**src/rtl/uart_tx_scheduler_if.sv**
```systemverilog
// uart_tx_scheduler_if
//   Bundles the requester byte streams and the UART send/busy handshake
//   that connect to uart_tx_scheduler.
//
//   ipReqData   8*NUM_REQ  byte from requester i at bits [8i+7:8i]
//   ipReqValid  NUM_REQ    requester i has a byte
//   ipReqLast   NUM_REQ    byte on requester i ends its packet
//   opReqReady  NUM_REQ    byte of requester i accepted on this edge
//   opTxData    8          byte to the UART
//   opTxSend    1          send strobe to the UART
//   ipTxBusy    1          UART busy
//   opGrant     NUM_REQ    one-hot current owner
//   opTimeout   1          one-cycle watchdog abort pulse
//
//   slave  : scheduler side
//   master : requesters + UART side
interface uart_tx_scheduler_if #(
    parameter int NUM_REQ = 4
);
    logic [8*NUM_REQ-1:0] ipReqData;
    logic [NUM_REQ-1:0]   ipReqValid;
    logic [NUM_REQ-1:0]   ipReqLast;
    logic [NUM_REQ-1:0]   opReqReady;
    logic [7:0]           opTxData;
    logic                 opTxSend;
    logic                 ipTxBusy;
    logic [NUM_REQ-1:0]   opGrant;
    logic                 opTimeout;

    modport slave (
        input  ipReqData,
        input  ipReqValid,
        input  ipReqLast,
        input  ipTxBusy,
        output opReqReady,
        output opTxData,
        output opTxSend,
        output opGrant,
        output opTimeout
    );

    modport master (
        output ipReqData,
        output ipReqValid,
        output ipReqLast,
        output ipTxBusy,
        input  opReqReady,
        input  opTxData,
        input  opTxSend,
        input  opGrant,
        input  opTimeout
    );
endinterface

```
**src/rtl/uart_tx_scheduler.sv**
```systemverilog
// uart_tx_scheduler
//   Round-robin arbiter sharing one UART transmitter among NUM_REQ byte
//   streams. The owner keeps the grant for one packet or MAX_BURST bytes,
//   whichever ends first. A watchdog abandons a byte whose send strobe is
//   never answered by the UART raising busy.
//
//   ipClk    system clock
//   ipReset  asynchronous active-high reset
//   bus      uart_tx_scheduler_if.slave (requester streams, UART handshake,
//            grant and timeout status)
module uart_tx_scheduler #(
    parameter int NUM_REQ      = 4,
    parameter int MAX_BURST    = 16,
    parameter int SEND_TIMEOUT = 1023
) (
    input  logic                         ipClk,
    input  logic                         ipReset,
    uart_tx_scheduler_if.slave           bus
);

    localparam int IDX_W = $clog2(NUM_REQ);
    localparam int CNT_W = $clog2(MAX_BURST + 1);
    localparam int WDG_W = $clog2(SEND_TIMEOUT + 1);

    typedef enum logic [1:0] {
        IDLE      = 2'd0,
        LOAD      = 2'd1,
        WAIT_IDLE = 2'd2,
        SEND      = 2'd3
    } stateT;

    stateT              stateR,   stateNxt;
    logic [NUM_REQ-1:0] grantR,   grantNxt;
    logic [IDX_W-1:0]   ownerR,   ownerNxt;
    logic [IDX_W-1:0]   ptrR,     ptrNxt;
    logic [7:0]         txDataR,  txDataNxt;
    logic               txSendR,  txSendNxt;
    logic               timeoutR, timeoutNxt;
    logic               lastR,    lastNxt;
    logic [CNT_W-1:0]   countR,   countNxt;
    logic [WDG_W-1:0]   wdogR,    wdogNxt;

    logic [IDX_W-1:0]   candIdx;
    logic [IDX_W-1:0]   pickIdx;
    logic               ownerValid;
    logic               ownerLast;
    logic [7:0]         ownerData;

    // Round-robin pick: scan from farthest to nearest so the first valid
    // requester after the pointer is the one left in pickIdx.
    always_comb begin
        candIdx = '0;
        pickIdx = '0;
        for (int off = NUM_REQ; off >= 1; off--) begin
            candIdx = IDX_W'((int'(ptrR) + off) % NUM_REQ);
            pickIdx = bus.ipReqValid[candIdx] ? candIdx : pickIdx;
        end
    end

    // Current owner's stream, selected by the stored owner index.
    always_comb begin
        ownerValid = bus.ipReqValid[ownerR];
        ownerLast  = bus.ipReqLast[ownerR];
        ownerData  = bus.ipReqData[{ownerR, 3'b000} +: 8];
    end

    // Next-state and next-register logic for the scheduler FSM.
    always_comb begin
        stateNxt   = stateR;
        grantNxt   = grantR;
        ownerNxt   = ownerR;
        ptrNxt     = ptrR;
        txDataNxt  = txDataR;
        txSendNxt  = txSendR;
        timeoutNxt = 1'b0;
        lastNxt    = lastR;
        countNxt   = countR;
        wdogNxt    = wdogR;
        case (stateR)
            IDLE: begin
                if (|bus.ipReqValid) begin
                    grantNxt = {{(NUM_REQ-1){1'b0}}, 1'b1} << pickIdx;
                    ownerNxt = pickIdx;
                    countNxt = '0;
                    stateNxt = LOAD;
                end else begin
                    stateNxt = IDLE;
                end
            end
            LOAD: begin
                if (ownerValid) begin
                    txDataNxt = ownerData;
                    lastNxt   = ownerLast;
                    countNxt  = countR + CNT_W'(1);
                    stateNxt  = WAIT_IDLE;
                end else begin
                    // Owner went quiet mid-packet: give the UART to the next one.
                    grantNxt = '0;
                    ptrNxt   = ownerR;
                    stateNxt = IDLE;
                end
            end
            WAIT_IDLE: begin
                if (!bus.ipTxBusy) begin
                    txSendNxt = 1'b1;
                    wdogNxt   = '0;
                    stateNxt  = SEND;
                end else begin
                    stateNxt = WAIT_IDLE;
                end
            end
            SEND: begin
                if (bus.ipTxBusy) begin
                    txSendNxt = 1'b0;
                    if (lastR || (countR == CNT_W'(MAX_BURST))) begin
                        grantNxt = '0;
                        ptrNxt   = ownerR;
                        stateNxt = IDLE;
                    end else begin
                        stateNxt = LOAD;
                    end
                end else if (wdogR == WDG_W'(SEND_TIMEOUT - 1)) begin
                    // UART never answered: drop the byte, do not retry.
                    txSendNxt  = 1'b0;
                    timeoutNxt = 1'b1;
                    grantNxt   = '0;
                    ptrNxt     = ownerR;
                    stateNxt   = IDLE;
                end else begin
                    wdogNxt = wdogR + WDG_W'(1);
                end
            end
            default: begin
                txSendNxt = 1'b0;
                grantNxt  = '0;
                stateNxt  = IDLE;
            end
        endcase
    end

    // State and datapath registers.
    always_ff @(posedge ipClk or posedge ipReset) begin
        if (ipReset) begin
            stateR   <= IDLE;
            grantR   <= '0;
            ownerR   <= '0;
            ptrR     <= IDX_W'(NUM_REQ - 1);
            txDataR  <= 8'h00;
            txSendR  <= 1'b0;
            timeoutR <= 1'b0;
            lastR    <= 1'b0;
            countR   <= '0;
            wdogR    <= '0;
        end else begin
            stateR   <= stateNxt;
            grantR   <= grantNxt;
            ownerR   <= ownerNxt;
            ptrR     <= ptrNxt;
            txDataR  <= txDataNxt;
            txSendR  <= txSendNxt;
            timeoutR <= timeoutNxt;
            lastR    <= lastNxt;
            countR   <= countNxt;
            wdogR    <= wdogNxt;
        end
    end

    assign bus.opReqReady = (stateR == LOAD) ? grantR : '0;
    assign bus.opGrant    = grantR;
    assign bus.opTxData   = txDataR;
    assign bus.opTxSend   = txSendR;
    assign bus.opTimeout  = timeoutR;

endmodule

```
**src/flat_wrapper.sv**
```systemverilog
// flat-port wrapper written by rule: the top's interface ports become plain ports
module uart_tx_scheduler_flat 
#(
    parameter int NUM_REQ      = 4,
    parameter int MAX_BURST    = 16,
    parameter int SEND_TIMEOUT = 1023
)
  (ipClk, ipReset, bus_ipReqData, bus_ipReqValid, bus_ipReqLast, bus_ipTxBusy, bus_opReqReady, bus_opTxData, bus_opTxSend, bus_opGrant, bus_opTimeout);
  uart_tx_scheduler_if #(.NUM_REQ(NUM_REQ)) bus_i ();
  input  logic ipClk;
  input  logic ipReset;
  input wire logic [$bits(bus_i.ipReqData)-1:0] bus_ipReqData;
  input wire logic [$bits(bus_i.ipReqValid)-1:0] bus_ipReqValid;
  input wire logic [$bits(bus_i.ipReqLast)-1:0] bus_ipReqLast;
  input wire logic [$bits(bus_i.ipTxBusy)-1:0] bus_ipTxBusy;
  output wire logic [$bits(bus_i.opReqReady)-1:0] bus_opReqReady;
  output wire logic [$bits(bus_i.opTxData)-1:0] bus_opTxData;
  output wire logic [$bits(bus_i.opTxSend)-1:0] bus_opTxSend;
  output wire logic [$bits(bus_i.opGrant)-1:0] bus_opGrant;
  output wire logic [$bits(bus_i.opTimeout)-1:0] bus_opTimeout;
  assign bus_i.ipReqData = bus_ipReqData;
  assign bus_i.ipReqValid = bus_ipReqValid;
  assign bus_i.ipReqLast = bus_ipReqLast;
  assign bus_i.ipTxBusy = bus_ipTxBusy;
  assign bus_opReqReady = bus_i.opReqReady;
  assign bus_opTxData = bus_i.opTxData;
  assign bus_opTxSend = bus_i.opTxSend;
  assign bus_opGrant = bus_i.opGrant;
  assign bus_opTimeout = bus_i.opTimeout;
  uart_tx_scheduler #(.NUM_REQ(NUM_REQ), .MAX_BURST(MAX_BURST), .SEND_TIMEOUT(SEND_TIMEOUT)) u_core (.ipClk(ipClk), .ipReset(ipReset), .bus(bus_i));
endmodule
```
**config.mk**
```make
export PLATFORM = ihp-sg13g2
export DESIGN_NAME = uart_tx_scheduler_flat
export DESIGN_NICKNAME = d
export VERILOG_FILES = /design/src/rtl/uart_tx_scheduler_if.sv /design/src/rtl/uart_tx_scheduler.sv /design/src/flat_wrapper.sv
export SDC_FILE = /design/constraint.sdc
export NUM_CORES = 1
export LEC_CHECK = 0
export BUFFER_PORTS_ARGS = -buffer_cell sg13g2_buf_2
export CORE_MARGIN = 24
export CORE_UTILIZATION = 42
export CTS_CLUSTER_SIZE = 7
export DETAILED_ROUTE_END_ITERATION = 16
export GPL_ROUTABILITY_DRIVEN = 0
export PLACE_DENSITY_LB_ADDON = 0.25
export SLEW_MARGIN = 10
export SYNTH_ARGS = -nofsm -noshare
export SYNTH_HDL_FRONTEND = slang
export SYNTH_SLANG_ARGS = --single-unit
export TNS_END_PERCENT = 10
```
**constraint.sdc**
```tcl
create_clock -name ipClk -period 1.1 [get_ports ipClk]
set_input_delay 0.165 -clock ipClk [delete_from_list [all_inputs] [get_ports ipClk]]
set_output_delay 0.165 -clock ipClk [all_outputs]
set_load 0.005 [all_outputs]
```
**ihp-sg13g2_excerpts/config.mk**
```make
# From ihp-sg13g2/config.mk (excerpt)
# The design's config.mk overrides what is set with ?=.
export DONT_USE_CELLS += \
sg13g2_lgcp_1 \
sg13g2_sighold \
sg13g2_slgcp_1 \
sg13g2_dfrbp_2
export MIN_ROUTING_LAYER    ?= Metal2
export MAX_ROUTING_LAYER    ?= Metal5
```
**ihp-sg13g2_excerpts/tech.lef**
```lef
# From ihp-sg13g2/lef/sg13g2_tech.lef (excerpt)
LAYER Metal1
  TYPE ROUTING ;
  DIRECTION HORIZONTAL ;
  PITCH 0.42 ;
  WIDTH 0.16 ;
END Metal1
LAYER Metal2
  TYPE ROUTING ;
  DIRECTION VERTICAL ;
  PITCH 0.48 ;
  WIDTH 0.20 ;
END Metal2
LAYER Metal3
  TYPE ROUTING ;
  DIRECTION HORIZONTAL ;
  PITCH 0.42 ;
  WIDTH 0.20 ;
END Metal3
LAYER Metal4
  TYPE ROUTING ;
  DIRECTION VERTICAL ;
  PITCH 0.48 ;
  WIDTH 0.20 ;
END Metal4
LAYER Metal5
  TYPE ROUTING ;
  DIRECTION HORIZONTAL ;
  PITCH 0.42 ;
  WIDTH 0.20 ;
END Metal5
# From ihp-sg13g2/lef/sg13g2_stdcell.lef (excerpt)
SITE CoreSite
  CLASS CORE ;
  SIZE 0.48 BY 3.78 ;
END CoreSite
```
**ihp-sg13g2_excerpts/setRC.tcl**
```tcl
# From ihp-sg13g2/setRC.tcl (excerpt)
# kohm/um and pF/um, for estimates until the routed wires are extracted.
set_layer_rc -layer Metal2 -resistance 2.53519E-03 -capacitance 1.69121E-04
set_layer_rc -layer Metal3 -resistance 1.54329E-03 -capacitance 1.82832E-04
set_layer_rc -layer Metal4 -resistance 6.31424E-04 -capacitance 1.66454E-04
set_layer_rc -layer Metal5 -resistance 6.84051E-04 -capacitance 8.57431E-05
set_wire_rc -signal -resistance 2.07259E-03 -capacitance 1.73072E-04
set_wire_rc -clock -resistance 2.48603E-03 -capacitance 1.44812E-04
```
**ihp-sg13g2_excerpts/cells.lib**
```liberty
/* Excerpt of the cell library that the flow read, with its values unchanged. It holds, for a
   selection of cell families, the type with the most total area after synthesis of the first run.
   It also covers part of the worst setup path after layout of the first run. Delay tables are given
   for some arcs of that path, cut to the rows and columns near its slews and loads. Where several
   tables fit an arc's edges, the slowest sets its delay; tables that set no delay on this path are
   left out. Further tables are examples, with their first few index points only. Other cells,
   attributes and tables are omitted. */
/* ihp-sg13g2/lib/sg13g2_stdcell_typ_1p20V_25C.lib */
library (sg13g2_stdcell_typ_1p20V_25C) {
  delay_model : table_lookup;
  capacitive_load_unit (1,pf);
  leakage_power_unit : "1pW";
  time_unit : "1ns";
  voltage_unit : "1V";
  nom_temperature : 25;
  nom_voltage : 1.2;
  operating_conditions (sg13g2_stdcell_typ_1p20V_25C) {
    process : 1;
    temperature : 25;
    voltage : 1.2;
  }
  power_lut_template (POWER_7x7ds1) {
    variable_1 : input_transition_time;
    variable_2 : total_output_net_capacitance;
  }
  lu_table_template (TIMING_DELAY_7x7ds1) {
    variable_1 : input_net_transition;
    variable_2 : total_output_net_capacitance;
  }
  power_lut_template (passive_POWER_7x1ds1) {
    variable_1 : input_transition_time;
  }
  cell (sg13g2_and3_2) {
    area : 12.7008;
    pin (X) {
      direction : "output";
      function : "(A*B*C)";
      timing () {
        related_pin : "A";
        timing_sense : positive_unate;
        timing_type : combinational;
        cell_rise (TIMING_DELAY_7x7ds1) {
          index_1 ("0.0186, 0.0966");
          index_2 ("0.001, 0.0468, 0.078");
          values ( \
            "0.112059, 0.200639, 0.246412", \
            "0.146686, 0.235933, 0.281374" \
          );
        }
      }
    }
    pin (A) {
      direction : "input";
      capacitance : 0.00255446;
      rise_capacitance : 0.00255073;
      fall_capacitance : 0.00255819;
    }
    pin (B) {
      direction : "input";
      capacitance : 0.00252396;
      rise_capacitance : 0.00257083;
      fall_capacitance : 0.00247709;
    }
    pin (C) {
      direction : "input";
      capacitance : 0.00252784;
      rise_capacitance : 0.00258596;
      fall_capacitance : 0.00246972;
    }
  }
  cell (sg13g2_and4_1) {
    area : 14.5152;
    pin (X) {
      direction : "output";
      function : "(A*B*C*D)";
      timing () {
        related_pin : "D";
        timing_sense : positive_unate;
        timing_type : combinational;
        cell_rise (TIMING_DELAY_7x7ds1) {
          index_1 ("0.0186, 0.0966");
          index_2 ("0.001, 0.0234");
          values ( \
            "0.139669, 0.222515", \
            "0.167619, 0.250848" \
          );
        }
      }
    }
    pin (A) {
      direction : "input";
      capacitance : 0.00236977;
      rise_capacitance : 0.0023564;
      fall_capacitance : 0.00238314;
    }
    pin (B) {
      direction : "input";
      capacitance : 0.00249579;
      rise_capacitance : 0.00253026;
      fall_capacitance : 0.00246131;
    }
    pin (C) {
      direction : "input";
      capacitance : 0.00249119;
      rise_capacitance : 0.00253497;
      fall_capacitance : 0.00244741;
    }
    pin (D) {
      direction : "input";
      capacitance : 0.00249915;
      rise_capacitance : 0.00255237;
      fall_capacitance : 0.00244592;
    }
  }
  cell (sg13g2_and4_2) {
    area : 16.3296;
    pin (X) {
      direction : "output";
      function : "(A*B*C*D)";
      timing () {
        related_pin : "A";
        timing_sense : positive_unate;
        timing_type : combinational;
        cell_rise (TIMING_DELAY_7x7ds1) {
          index_1 ("0.0186, 0.0966");
          index_2 ("0.001, 0.0468");
          values ( \
            "0.14227, 0.241777", \
            "0.174226, 0.273951" \
          );
        }
      }
    }
    pin (A) {
      direction : "input";
      capacitance : 0.00237367;
      rise_capacitance : 0.00236495;
      fall_capacitance : 0.0023824;
    }
    pin (B) {
      direction : "input";
      capacitance : 0.00249258;
      rise_capacitance : 0.00253172;
      fall_capacitance : 0.00245345;
    }
    pin (C) {
      direction : "input";
      capacitance : 0.00249039;
      rise_capacitance : 0.00253879;
      fall_capacitance : 0.00244199;
    }
    pin (D) {
      direction : "input";
      capacitance : 0.0024971;
      rise_capacitance : 0.00255491;
      fall_capacitance : 0.00243929;
    }
  }
  cell (sg13g2_dfrbpq_1) {
    area : 48.9888;
    cell_leakage_power : 510.516;
    pin (Q) {
      direction : "output";
      function : "IQ";
    }
    pin (CLK) {
      direction : "input";
      capacitance : 0.00276968;
      rise_capacitance : 0.00296935;
      fall_capacitance : 0.00253673;
      internal_power () {
        rise_power (passive_POWER_7x1ds1) {
          index_1 ("0.0186, 0.0966");
          values ( \
            "0.0110468, 0.0106605" \
          );
        }
      }
    }
    pin (D) {
      direction : "input";
      capacitance : 0.00141962;
      rise_capacitance : 0.00140953;
      fall_capacitance : 0.00142972;
    }
    pin (RESET_B) {
      direction : "input";
      capacitance : 0.00508666;
      rise_capacitance : 0.00509659;
      fall_capacitance : 0.00507838;
    }
    ff (IQ,IQN) {
      clear : "RESET_B'";
      clocked_on : "CLK";
      next_state : "D";
    }
  }
  cell (sg13g2_dfrbpq_2) {
    area : 50.8032;
    pin (Q) {
      direction : "output";
      function : "IQ";
      timing () {
        related_pin : "CLK";
        timing_sense : non_unate;
        timing_type : rising_edge;
        cell_rise (TIMING_DELAY_7x7ds1) {
          index_1 ("0.0186, 0.0966, 0.174");
          index_2 ("0.001, 0.0468, 0.078");
          values ( \
            "0.167479, 0.239245, 0.282804", \
            "0.205028, 0.276785, 0.320311", \
            "0.230715, 0.302456, 0.345941" \
          );
        }
      }
    }
    pin (CLK) {
      direction : "input";
      capacitance : 0.00277906;
      rise_capacitance : 0.00297907;
      fall_capacitance : 0.00254571;
    }
    pin (D) {
      direction : "input";
      capacitance : 0.00142328;
      rise_capacitance : 0.00141333;
      fall_capacitance : 0.00143324;
    }
    pin (RESET_B) {
      direction : "input";
      capacitance : 0.00513072;
      rise_capacitance : 0.00514108;
      fall_capacitance : 0.00512209;
    }
    ff (IQ,IQN) {
      clear : "RESET_B'";
      clocked_on : "CLK";
      next_state : "D";
    }
  }
  cell (sg13g2_mux2_1) {
    area : 18.144;
    pin (X) {
      direction : "output";
      function : "(!S*A0)+(S*A1)";
      timing () {
        related_pin : "S";
        timing_sense : negative_unate;
        timing_type : combinational;
        when : "(A0 * !A1)";
        cell_fall (TIMING_DELAY_7x7ds1) {
          index_1 ("0.0186, 0.0966, 0.174");
          index_2 ("0.001, 0.0234, 0.039");
          values ( \
            "0.138607, 0.204684, 0.240811", \
            "0.171992, 0.237997, 0.274246", \
            "0.193266, 0.259153, 0.295551" \
          );
        }
      }
    }
    pin (A0) {
      direction : "input";
      capacitance : 0.00278055;
      rise_capacitance : 0.00282301;
      fall_capacitance : 0.00273808;
    }
    pin (A1) {
      direction : "input";
      capacitance : 0.00288461;
      rise_capacitance : 0.0029269;
      fall_capacitance : 0.00284232;
    }
    pin (S) {
      direction : "input";
      capacitance : 0.00505031;
      rise_capacitance : 0.00509659;
      fall_capacitance : 0.00500403;
    }
  }
  cell (sg13g2_mux4_1) {
    area : 38.1024;
    cell_leakage_power : 464.975;
    pin (X) {
      direction : "output";
      function : "(A0*(!S0*!S1))+(A1*(S0*!S1))+(A2*(!S0*S1))+(A3*(S0*S1))";
      internal_power () {
        related_pin : "S1";
        rise_power (POWER_7x7ds1) {
          index_1 ("0.0186, 0.0966");
          index_2 ("0.001, 0.0234, 0.039");
          values ( \
            "0.00743647, 0.00773567, 0.00778137", \
            "0.00772987, 0.00809227, 0.00811607" \
          );
        }
      }
    }
    pin (A0) {
      direction : "input";
      capacitance : 0.0027824;
      rise_capacitance : 0.00282588;
      fall_capacitance : 0.00273892;
    }
    pin (A1) {
      direction : "input";
      capacitance : 0.00275974;
      rise_capacitance : 0.00280055;
      fall_capacitance : 0.00271894;
    }
    pin (A2) {
      direction : "input";
      capacitance : 0.00278105;
      rise_capacitance : 0.0028228;
      fall_capacitance : 0.0027393;
    }
    pin (A3) {
      direction : "input";
      capacitance : 0.00284281;
      rise_capacitance : 0.00288339;
      fall_capacitance : 0.00280222;
    }
    pin (S0) {
      direction : "input";
      capacitance : 0.00824878;
      rise_capacitance : 0.00983066;
      fall_capacitance : 0.0066669;
    }
    pin (S1) {
      direction : "input";
      capacitance : 0.00501805;
      rise_capacitance : 0.0050733;
      fall_capacitance : 0.0049628;
    }
  }
  cell (sg13g2_nand2_1) {
    area : 7.2576;
    cell_leakage_power : 81.2456;
    pin (Y) {
      direction : "output";
      function : "!(A*B)";
    }
    pin (A) {
      direction : "input";
      capacitance : 0.00288593;
      rise_capacitance : 0.00292764;
      fall_capacitance : 0.00284422;
    }
    pin (B) {
      direction : "input";
      capacitance : 0.00297812;
      rise_capacitance : 0.00309603;
      fall_capacitance : 0.0028602;
    }
  }
  cell (sg13g2_nand2b_1) {
    area : 9.072;
    pin (Y) {
      direction : "output";
      function : "!(!A_N*B)";
      timing () {
        related_pin : "A_N";
        timing_sense : positive_unate;
        timing_type : combinational;
        cell_rise (TIMING_DELAY_7x7ds1) {
          index_1 ("0.0186, 0.0966");
          index_2 ("0.001, 0.0234");
          values ( \
            "0.0520899, 0.117563", \
            "0.0854411, 0.151485" \
          );
        }
      }
    }
    pin (A_N) {
      direction : "input";
      capacitance : 0.00224218;
      rise_capacitance : 0.0022721;
      fall_capacitance : 0.00221226;
    }
    pin (B) {
      direction : "input";
      capacitance : 0.00302537;
      rise_capacitance : 0.00314371;
      fall_capacitance : 0.00290704;
    }
  }
  cell (sg13g2_o21ai_1) {
    area : 9.072;
    cell_leakage_power : 126.64;
    pin (Y) {
      direction : "output";
      function : "!((A1+A2)*B1)";
    }
    pin (A1) {
      direction : "input";
      capacitance : 0.00337155;
      rise_capacitance : 0.00346418;
      fall_capacitance : 0.00327892;
    }
    pin (A2) {
      direction : "input";
      capacitance : 0.0033406;
      rise_capacitance : 0.00352754;
      fall_capacitance : 0.00315366;
    }
    pin (B1) {
      direction : "input";
      capacitance : 0.00320963;
      rise_capacitance : 0.00329962;
      fall_capacitance : 0.00311964;
    }
  }
}
```
# Use of the excerpt's cells after synthesis of the first run
[synth_cells_by_type]
columns = ["cell", "count", "area_um2"]
rows = [
  ["dfrbpq_1", 36, 1763.6],
  ["mux4_1", 10, 381.0],
  ["o21ai_1", 27, 244.9],
  ["mux2_1", 12, 217.7],
  ["nand2_1", 17, 123.4],
  ["and4_1", 4, 58.1],
  ["nand2b_1", 6, 54.4],
  ["and4_2", 1, 16.3],
  ["other types (21)", 80, 738.4],
  ["all cells", 193, 3597.9],
]

# Cell delays on the worst setup path of the routed design of the first run
# With extracted wires. A load is pins plus wire; the timer also models wire resistance, so a delay can differ from the table's value at that load.
[layout_path_start]
path_kind = "flip-flop to flip-flop"
launch_clk_at_ns = 0.2157
[layout_arcs]
columns = ["cell", "arc", "edge_in_out", "wire_delay_in_ns", "input_transition_ns", "load_pF", "arc_delay_ns", "t_out_ns"]
rows = [
  ["dfrbpq_2", "CLK -> Q", "rise -> rise", 0.0000, 0.0371, 0.0081, 0.1875, 0.4032],
  ["and4_1", "D -> X", "rise -> rise", 0.0001, 0.0315, 0.0107, 0.1802, 0.5834],
  ["and4_2", "A -> X", "rise -> rise", 0.0002, 0.0664, 0.0072, 0.1753, 0.7589],
  ["nand2b_1", "A_N -> Y", "rise -> rise", 0.0001, 0.0495, 0.0077, 0.0850, 0.8440],
  ["and3_2", "A -> X", "rise -> rise", 0.0000, 0.0477, 0.0265, 0.1740, 1.0180],
  ["mux2_1", "S -> X", "rise -> fall", 0.0006, 0.0779, 0.0017, 0.1661, 1.1848],
]
[layout_path_end]
t_arrival_ns = 1.1848
t_required_ns = 1.2068
setup_slack_ns = 0.0220

==> results of run 1 <==
==> layer usage <==
metal / track usage / routed length [µm]
Metal2: 0.115 / 3360
Metal3: 0.0975 / 3890
Metal4: 0 / 77
Metal5: 0 / 0
==> cell usage after synthesis <==
master,number,area [µm²]
a21o_1,2,25.4
a21oi_1,12,109
a22oi_1,1,10.8
and2_1,8,72.6
and3_1,1,12.7
and4_1,4,58.1
and4_2,1,16.3
buf_1,5,36.3
buf_2,3,27.2
buf_8,1,23.6
dfrbpq_1,36,1760
inv_1,8,43.5
mux2_1,12,218
mux4_1,10,381
nand2_1,17,123
nand2b_1,6,54.4
nand3_1,10,90.7
nand3b_1,3,38.1
nand4_1,2,21.8
nor2_1,9,65.3
nor2b_1,3,27.2
nor2b_2,1,12.7
nor3_1,3,27.2
nor4_1,2,21.8
o21ai_1,27,245
or2_1,2,18.1
or3_1,2,25.4
xnor2_1,1,14.5
xor2_1,1,14.5
==> cells by family after synthesis <==
logic type,Yosys count,share of synthesized area
and+or+nand+nor,74,0.191
AOI/OAI and AO/OA,42,0.108
buffers and inverters,17,0.0363
DFF,36,0.490
muxes,22,0.166
xor gates and xnor gates,2,0.00807
==> cell type report <==
type                    instances  area, µm²
inverters                       8       43.5
repair buffers                 97        862
flip-flops and latches         36       1770
multi-input cells             140       1700
fillers                       429       3460
clock inverters                 4       21.8
clock buffers                  12        152
==> sequential cells by signal, summed over array words and instances (netlist names) <==
name                  cells
u_core.bus.opGrant        4
u_core.countR             5
u_core.bus.opTxData       8
u_core.lastR              1
u_core.stateR             2
u_core.ownerR             2
u_core.bus.opTimeout      1
u_core.bus.opTxSend       1
u_core.ptrR               2
u_core.wdogR             10
==> stage by stage <==
step / instances / worst slack (ns) / area [µm²] / utilization
2_1_floorplan: 193 / -0.0168 / 3600 / -
3_3_place_gp: 281 / -0.0391 / 4350 / 0.543
3_5_place_dp: 281 / -0.00987 / 4350 / 0.543
4_1_cts: 297 / 0.0183 / 4530 / 0.565
5_1_grt: 297 / -0.0202 / 4550 / 0.568
6_report: 297 / 0.0220 / 4550 / 0.568
==> critical path: cells and delay by family (launching register included) <==
kind | cells | cell delay [ns]
flops | 1 | 0.19
mux | 1 | 0.17
simple gates | 4 | 0.62
==> worst min-delay path by stage <==
stage / slack (ns) / end
floorplan: 0.27 / u_core.wdogR[6]$_DFFE_PP0P_
global placement: 0.28 / u_core.countR[4]$_DFFE_PP0P_
detailed placement: 0.28 / u_core.countR[4]$_DFFE_PP0P_
CTS: 0.17 / u_core.stateR[0]$_DFFE_PP0P_
global route: 0.19 / u_core.stateR[0]$_DFFE_PP0P_
finish: 0.19 / u_core.stateR[0]$_DFFE_PP0P_
==> power by group through the flow <==
stage          Clock (µW)  Sequential, µW  Combinational (µW)
2_1_floorplan           0            2580                1240
3_3_place_gp            0            2610                1770
3_5_place_dp            0            2610                1790
4_1_cts               660            2600                1800
5_1_grt               712            2640                1990
6_report              639            2600                1820
==> timing repair <==
| item | 4_1_cts | 5_1_grt |
|---|---|---|
| resized for setup | 2 | 3 |
| setup endpoints to repair | 8 | 17 |
| pin swaps | 0 | 1 |
==> metrics.txt, run 1 <==
Pwr Total=5060 µW; Port Buffer Count=60; Flop pwr share=0.513; syn_nets=236; Worst Path Class, Setup=flop to flop; total CTS buffers=9; clock-pin transition on the worst setup and hold timing paths=0.04 ns; num ports=61; Die Y=141 µm; Vias=1706; Pleak=0.245 µW; Hold Startpoint=bus_ipTxBusy; post-CTS setup buffers=0; achievable clock frequency=928 MHz; Tcrit/Tclk final=0.980; root buffer cell=buf_4; Comb power frac=0.361; Relative slew margins=0.901; most frequent cells in the layout=65 x buf_2, 34 x dfrbpq_1, 32 x buf_1; Internal=3780 µW; CP endpoint=u_core.ptrR[1]$_DFFE_PP1P_; worst reg-to-reg path cell count=5; antenna violations before repair=0; Max Cap Viol=0; CTS Sinks=36; num tapcells=0; R2R Path Start=u_core.wdogR[1]$_DFFE_PP0P_; WP data arrival=1.18 ns; total number of H-tree levels=3; Bufs on Longest Clock Path=2; Hold Fails Final Rpt=0; most common cell after layout, fill and taps aside=buf_2; ratio of total power to cell area=1110 nW/µm²; DR vias/cell=5.74; Core Box Area=8010 µm²; Starting Density=0.449; vias in the first global route=1851; Total Wirelength=7330 µm; share of layout cells above drive strength 1=0.276; wire per inst=24.7 µm; RSZ-0062 raised after global routing=true; final setup violation count=0; largest fanout on the critical path=3; Worst Hold Class=input pin to flop; global-route wire length before repair=11400 µm; Worst Setup Start Kind=flop; area grow syn2layout=26.5%; Mapped Area=3600 µm²; Detail Placement HPWL=6000 µm; row count=23; CP cell instances=and4_1 -> and4_2 -> nand2b_1 -> and3_2 -> mux2_1; minimum clock period after layout=1.08 ns; Detail Route Antenna Nets=0; Critical-path top delay cell=dfrbpq_2; P_sw=1280 µW; Reg2Reg Capture Point=u_core.ptrR[1]$_DFFE_PP1P_; Die Wd=141 µm; largest net degree at the start of global routing=9; Slew Limit Fails=0; DR iter-0 viols=86; Worst-Skew Late Latency=0.22 ns; Final Skew=0.00610 ns; WP data required=1.21 ns; Worst path max stage delay=0.19 ns; Ant. Diodes=0; Final Net Count=335; Residual DRC=0; clock network fraction of design power=0.126; crit path launch=u_core.wdogR[1]$_DFFE_PP0P_; Slew @ Worst Pin=0.249 ns; Reg2Reg Setup Slack=0.02 ns; maximum VDD drop=23.2 mV; Hold Slack=0.189 ns; Worst setup EP type=flop; TritonCTS clock tree=done; total negative slack=0 ns; max-fanout violation count=0; Synth cell types=29; hold_buf cts=0; Sw Share=0.252; Syn Inst Count=193; worst hold path depth=4; status=completed; Global Route Usage Sum=0.0527; global route total overflow=0; sequential share of the synthesized area=0.490; Syn Area/Cell=18.6 µm²; Synth Warn #=1; Yosys reg bits=36; Pre-antenna DRT Iters=4; die area=19800 µm²
Note: power is estimated with default switching activity, not from simulation.
==> run 2: changes to the inputs <==
- CTS_BUF_LIST: default -> sg13g2_buf_4 sg13g2_buf_8 sg13g2_buf_16
==> run 2 against run 1 <==
Net effect: combinational power about the same; first-iteration DRC count unchanged; maximum frequency about the same; design area down 0.12%; sequential share of layout area about the same; sequential power about the same; highest routed layer unchanged.
==> metrics.txt, run 2 (synthesis results as in run 1) <==
minimum clock period after layout=1.08 ns (-0.000663 ns); Worst path max stage delay=0.19 ns (about the same); Vias=1707 (+0.059%); Starting Density=0.449 (unchanged); most frequent cells in the layout=65 x buf_2, 34 x dfrbpq_1, 29 x buf_1; Slew @ Worst Pin=0.249 ns (unchanged); clock network fraction of design power=0.123 (-0.003); achievable clock frequency=928 MHz (about the same); TritonCTS clock tree=done; WP data required=1.21 ns (about the same); Bufs on Longest Clock Path=2 (unchanged); ratio of total power to cell area=1110 nW/µm² (-0.27%); Detail Route Antenna Nets=0 (unchanged); Residual DRC=0 (unchanged); CP cell instances=and4_1 -> and4_2 -> nand2b_1 -> and3_2 -> mux2_1; Pleak=0.245 µW (+0.10%); vias in the first global route=1851 (unchanged); hold_buf cts=0 (unchanged); WP data arrival=1.18 ns (about the same); antenna violations before repair=0 (unchanged); Worst-Skew Late Latency=0.22 ns (about the same); fillers=428 (-0.23%); CTS Sinks=36 (unchanged); Port Buffer Count=60 (unchanged); delay-heaviest family, CP=simple AND/OR/NAND/NOR gates; num tapcells=0 (unchanged); Flop pwr share=0.515 (+0.002); Relative slew margins=0.901 (unchanged); Sw Share=0.254 (+0.00152); max-fanout violation count=0 (unchanged); register area=1770 µm² (unchanged); global route total overflow=0 (unchanged); total number of H-tree levels=3 (unchanged); Max Cap Viol=0 (unchanged); final std cells w/o fill=297 (unchanged); Biggest register=u_core.wdogR; Worst Setup Start Kind=flop; Tcrit/Tclk final=0.979 (about the same); Worst Hold Class=input pin to flop; Global Route Usage Sum=0.0527 (unchanged); total CTS buffers=9 (unchanged); placed insts=281 (unchanged); most common cell after layout, fill and taps aside=buf_2; Die Y=141 µm (unchanged); Die Wd=141 µm (unchanged); Total Wirelength=7330 µm (unchanged); critical path depth in cells=5 (unchanged); max FFs per register=10 (unchanged); die area=19800 µm² (unchanged); P_sw=1280 µW (+0.21%); share of layout cells above drive strength 1=0.276 (unchanged); largest net degree at the start of global routing=9 (unchanged); Hold Slack=0.188 ns (-0.000659 ns); status=completed; Pre-antenna DRT Iters=4 (unchanged); Worst Path Class, Setup=flop to flop; setup slack at placement=-0.00987 ns (unchanged); root buffer cell=buf_4; Internal=3760 µW (-0.59%); num ports=61 (unchanged); Ant. Diodes=0 (unchanged); Final Net Count=335 (unchanged); Detail Placement HPWL=6000 µm (unchanged); Worst setup EP type=flop; wire per inst=24.7 µm (unchanged); maximum VDD drop=23.2 mV (unchanged); clock-pin transition on the worst setup and hold timing paths=0.04 ns (about the same); Final Skew=0.00664 ns (+0.000538 ns); DR vias/cell=5.75 (about the same); worst reg-to-reg path cell count=5 (unchanged); final setup margin=0.0227 ns (+0.000663 ns); Comb power frac=0.362 (about the same); row count=23 (unchanged); largest fanout on the critical path=3 (unchanged); area grow syn2layout=26.3%; Buf/Inv on CP=0 (unchanged); DR iter-0 viols=86 (unchanged); worst hold path depth=4 (unchanged); final setup violation count=0 (unchanged); Critical-path top delay cell=dfrbpq_2; Core Box Area=8010 µm² (unchanged); area of the multi-input gates=1700 µm² (unchanged); RSZ-0062 raised after global routing=true; Hold Fails Final Rpt=0 (unchanged); global-route wire length before repair=11400 µm (unchanged); Slew Limit Fails=0 (unchanged); total negative slack=0 ns (unchanged)
-- run 2: cell types whose count changed in the layout (fill, tap and decap cells not counted) --
cell,change
inv_1,+3
buf_1,-3
-- run 2: power groups by stage --
stage / combinational (µW) / clock [µW] / sequential (µW)
2_1_floorplan: 1240 / 0 / 2580
3_3_place_gp: 1770 / 0 / 2610
3_5_place_dp: 1790 / 0 / 2610
4_1_cts: 1800 / 640 / 2600
5_1_grt: 1990 / 693 / 2640
6_report: 1820 / 620 / 2600
-- run 2: layout make-up --
cell class / instances / area share
sequential: 36 / 0.389
clock inverter: 7 / 0.00838
multi-input combinational: 140 / 0.375
clock buffer: 9 / 0.0287
timing repair buffer: 97 / 0.190
inverter: 8 / 0.00958
-- run 2: layer usage --
layer	wire length (µm)	GRT usage	share of wire
Metal5	0	0	0
Metal4	77	0	0.011
Metal3	3890	0.0975	0.53
Metal2	3360	0.115	0.46
-- run 2: what timing repair did --
item	CTS	global route
setup endpoints to repair	8	17
pin swaps	0	1
gates resized for setup	2	3
setup buffers	0	0
-- run 2: tightest hold or removal path, cell delays in order --
cell and delay (ns):
buf_2 0.08, a21oi_1 0.04, a21oi_1 0.05, o21ai_1 0.05
-- run 2: worst paths after layout --
check	startpoint	slack, ns	endpoint
min in group asynchronous	ipReset	0.26	u_core.bus.opTxData[4]$_DFFE_PP0P_
worst min-delay path	bus_ipTxBusy	0.19	u_core.stateR[0]$_DFFE_PP0P_
worst max-delay path	u_core.wdogR[1]$_DFFE_PP0P_	0.02	u_core.ptrR[1]$_DFFE_PP1P_
worst min register to register	u_core.bus.opTxSend$_DFFE_PP0P_	0.30	u_core.bus.opTxSend$_DFFE_PP0P_
max in group asynchronous	ipReset	0.54	u_core.bus.opTimeout$_DFF_PP0_
worst max register to register	u_core.wdogR[1]$_DFFE_PP0P_	0.02	u_core.ptrR[1]$_DFFE_PP1P_
-- run 2: stage by stage --
step	util	cell area [µm²]	total power (µW)
floorplan	-	3600	3820
global placement	0.543	4350	4380
detailed placement	0.543	4350	4400
CTS	0.565	4520	5040
global route	0.567	4550	5330
finish	0.567	4550	5040
==> run 3: changes to the inputs <==
- CORE_ASPECT_RATIO: default -> 0.75
- CORE_UTILIZATION: 42 -> 48
==> run 3 against run 2 <==
Net effect: total power increased by 0.57%; flip-flop and latch count unchanged; sequential power about the same; maximum frequency increased by 1.9%; critical path depth increased by 1; combinational power about the same; core utilization increased by 7.2 points; clock skew increased by 0.0051 ns; global-route usage increased by 0.45 points; final cell count decreased by 0.34%; largest cell class unchanged; register-to-register slack improved by 0.02 ns.
==> metrics.txt, run 3 (synthesis results as in run 1) <==
status=completed; Detail Route Antenna Nets=0 (unchanged); Worst setup EP type=flop; share of layout cells above drive strength 1=0.301 (+0.0246); root buffer cell=buf_4; WP data arrival=1.16 ns (-0.02 ns); num ports=61 (unchanged); area grow syn2layout=27.4%; hold_buf cts=0 (unchanged); CTS Sinks=36 (unchanged); minimum clock period after layout=1.06 ns (-0.0203 ns); Port Buffer Count=60 (unchanged); Slew @ Worst Pin=0.252 ns (+0.00339 ns); Total Wirelength=7610 µm (+3.9%); Hold Fails Final Rpt=0 (unchanged); Final Instance Area=4580 µm² (+0.84%); Worst Setup Start Kind=flop; Relative slew margins=0.899 (-0.00135); total number of H-tree levels=3 (unchanged); Pleak=0.190 µW (-22%); most frequent cells in the layout=67 x buf_2, 34 x dfrbpq_1, 27 x o21ai_1, 27 x buf_1, 17 x nand2_1; TritonCTS clock tree=done; Detail Placement HPWL=6200 µm (+3.3%); Slew Limit Fails=0 (unchanged); largest fanout on the critical path=4 (+1); CP endpoint=u_core.bus.opGrant[1]$_DFFE_PP0P_; fillers=364 (-15%); Hold Startpoint=bus_ipTxBusy; Final Skew=0.0118 ns (+0.00512 ns); vias in the first global route=1892 (+2.2%); Max Cap Viol=0 (unchanged); max FFs per register=10 (unchanged); DR vias/cell=5.91 (+2.8%); row count=19 (-17%); max-fanout violation count=0 (unchanged); Ant. Diodes=0 (unchanged); Residual DRC=0 (unchanged); antenna violations before repair=0 (unchanged); Core Box Area=7170 µm² (-11%); worst reg-to-reg path cell count=6 (+1); Pre-antenna DRT Iters=4 (unchanged); most common cell after layout, fill and taps aside=buf_2; Global Route Usage Sum=0.0572 (+0.00450); Starting Density=0.502 (+0.0527); num tapcells=0 (unchanged); wire per inst=25.7 µm (+4.3%); clock-pin transition on the worst setup and hold timing paths=0.05 ns (about the same); ratio of total power to cell area=1110 nW/µm² (-0.26%); total CTS buffers=9 (unchanged); die area=18200 µm² (-7.9%); Final Net Count=337 (+0.60%); DR iter-0 viols=72 (-16%); Reg2Reg Setup Slack=0.04 ns (+0.02 ns); Vias=1749 (+2.5%); Bufs on Longest Clock Path=2 (unchanged); Biggest register=u_core.wdogR; Worst Path Class, Setup=flop to flop; Hold Slack=0.189 ns (+0.00100 ns); achievable clock frequency=946 MHz (+1.9%); Tcrit/Tclk final=0.961 (-0.0184); final setup violation count=0 (unchanged); crit path launch=u_core.wdogR[1]$_DFFE_PP0P_; WP data required=1.20 ns (about the same); maximum VDD drop=15.7 mV (-32%); Worst Hold Class=input pin to flop; largest net degree at the start of global routing=9 (unchanged); RSZ-0062 raised after global routing=true; Die Wd=148 µm (+5.3%); Die Y=123 µm (-13%); R2R Path Start=u_core.wdogR[1]$_DFFE_PP0P_; Worst-Skew Late Latency=0.23 ns (about the same); Reg2Reg Capture Point=u_core.bus.opGrant[1]$_DFFE_PP0P_; placed cell areas=4380 µm² (+0.58%); global route total overflow=0 (unchanged); Pwr Total=5070 µW (+0.57%); global-route wire length before repair=11800 µm (+3.0%)
[run 3: cell count changes in the layout (fill, tap and decap cells not counted), sizes merged]
cell | before | now
buf | 106 | 108
inv | 15 | 12
[run 3: worst min-delay path by stage]
| stage | endpoint | cells after the start | slack, ns |
|---|---|---|---|
| 2_1_floorplan | u_core.wdogR[6]$_DFFE_PP0P_ | 2 | 0.27 |
| 3_3_place_gp | u_core.countR[4]$_DFFE_PP0P_ | 1 | 0.28 |
| 3_5_place_dp | u_core.countR[4]$_DFFE_PP0P_ | 1 | 0.28 |
| 4_1_cts | u_core.stateR[0]$_DFFE_PP0P_ | 4 | 0.18 |
| 5_1_grt | u_core.stateR[0]$_DFFE_PP0P_ | 4 | 0.21 |
| 6_report | u_core.stateR[0]$_DFFE_PP0P_ | 4 | 0.19 |
[run 3: metrics by stage]
stage               std cells  setup WS (ns)  TNS (ns)   util
floorplan                 193        -0.0168   -0.0335      -
global route              296        -0.0309    -0.152  0.639
finish                    296         0.0429         0  0.639
detailed placement        279         0.0128         0  0.611
global placement          279         0.0352         0  0.611
CTS                       292        0.00271         0  0.632
[run 3: worst max-delay path, cell delays in order (launching register included)]
cell,delay [ns]
dfrbpq_2,0.19
and4_1,0.17
and4_2,0.17
nand2b_2,0.10
and3_2,0.15
buf_2,0.10
o21ai_1,0.06
[run 3: metal layers]
layer,GRT usage,up-vias,wire [µm]
Metal5,0,-,0
Metal2,0.119,786,3500
Metal4,0,0,76
Metal3,0.110,24,4040
Metal1,-,939,-
[run 3: power by group]
part | switching (µW) | internal, µW
registers | 228 | 2390
logic | 773 | 1060
clock network | 301 | 310
total | 1300 | 3770
[run 3: repair_timing]
action | CTS | global route
pin swaps | 0 | 1
setup endpoints to repair | 4 | 23
setup buffers | 0 | 4
resized for setup | 1 | 7
[run 3: cell type report]
| cell class | count | area (µm²) | area share |
|---|---|---|---|
| clock buffer | 9 | 131 | 0.0285 |
| clock inverter | 4 | 21.8 | 0.00475 |
| inverter | 8 | 43.5 | 0.00950 |
| multi-input combinational | 140 | 1720 | 0.375 |
| sequential | 36 | 1770 | 0.386 |
| timing repair buffer | 99 | 904 | 0.197 |
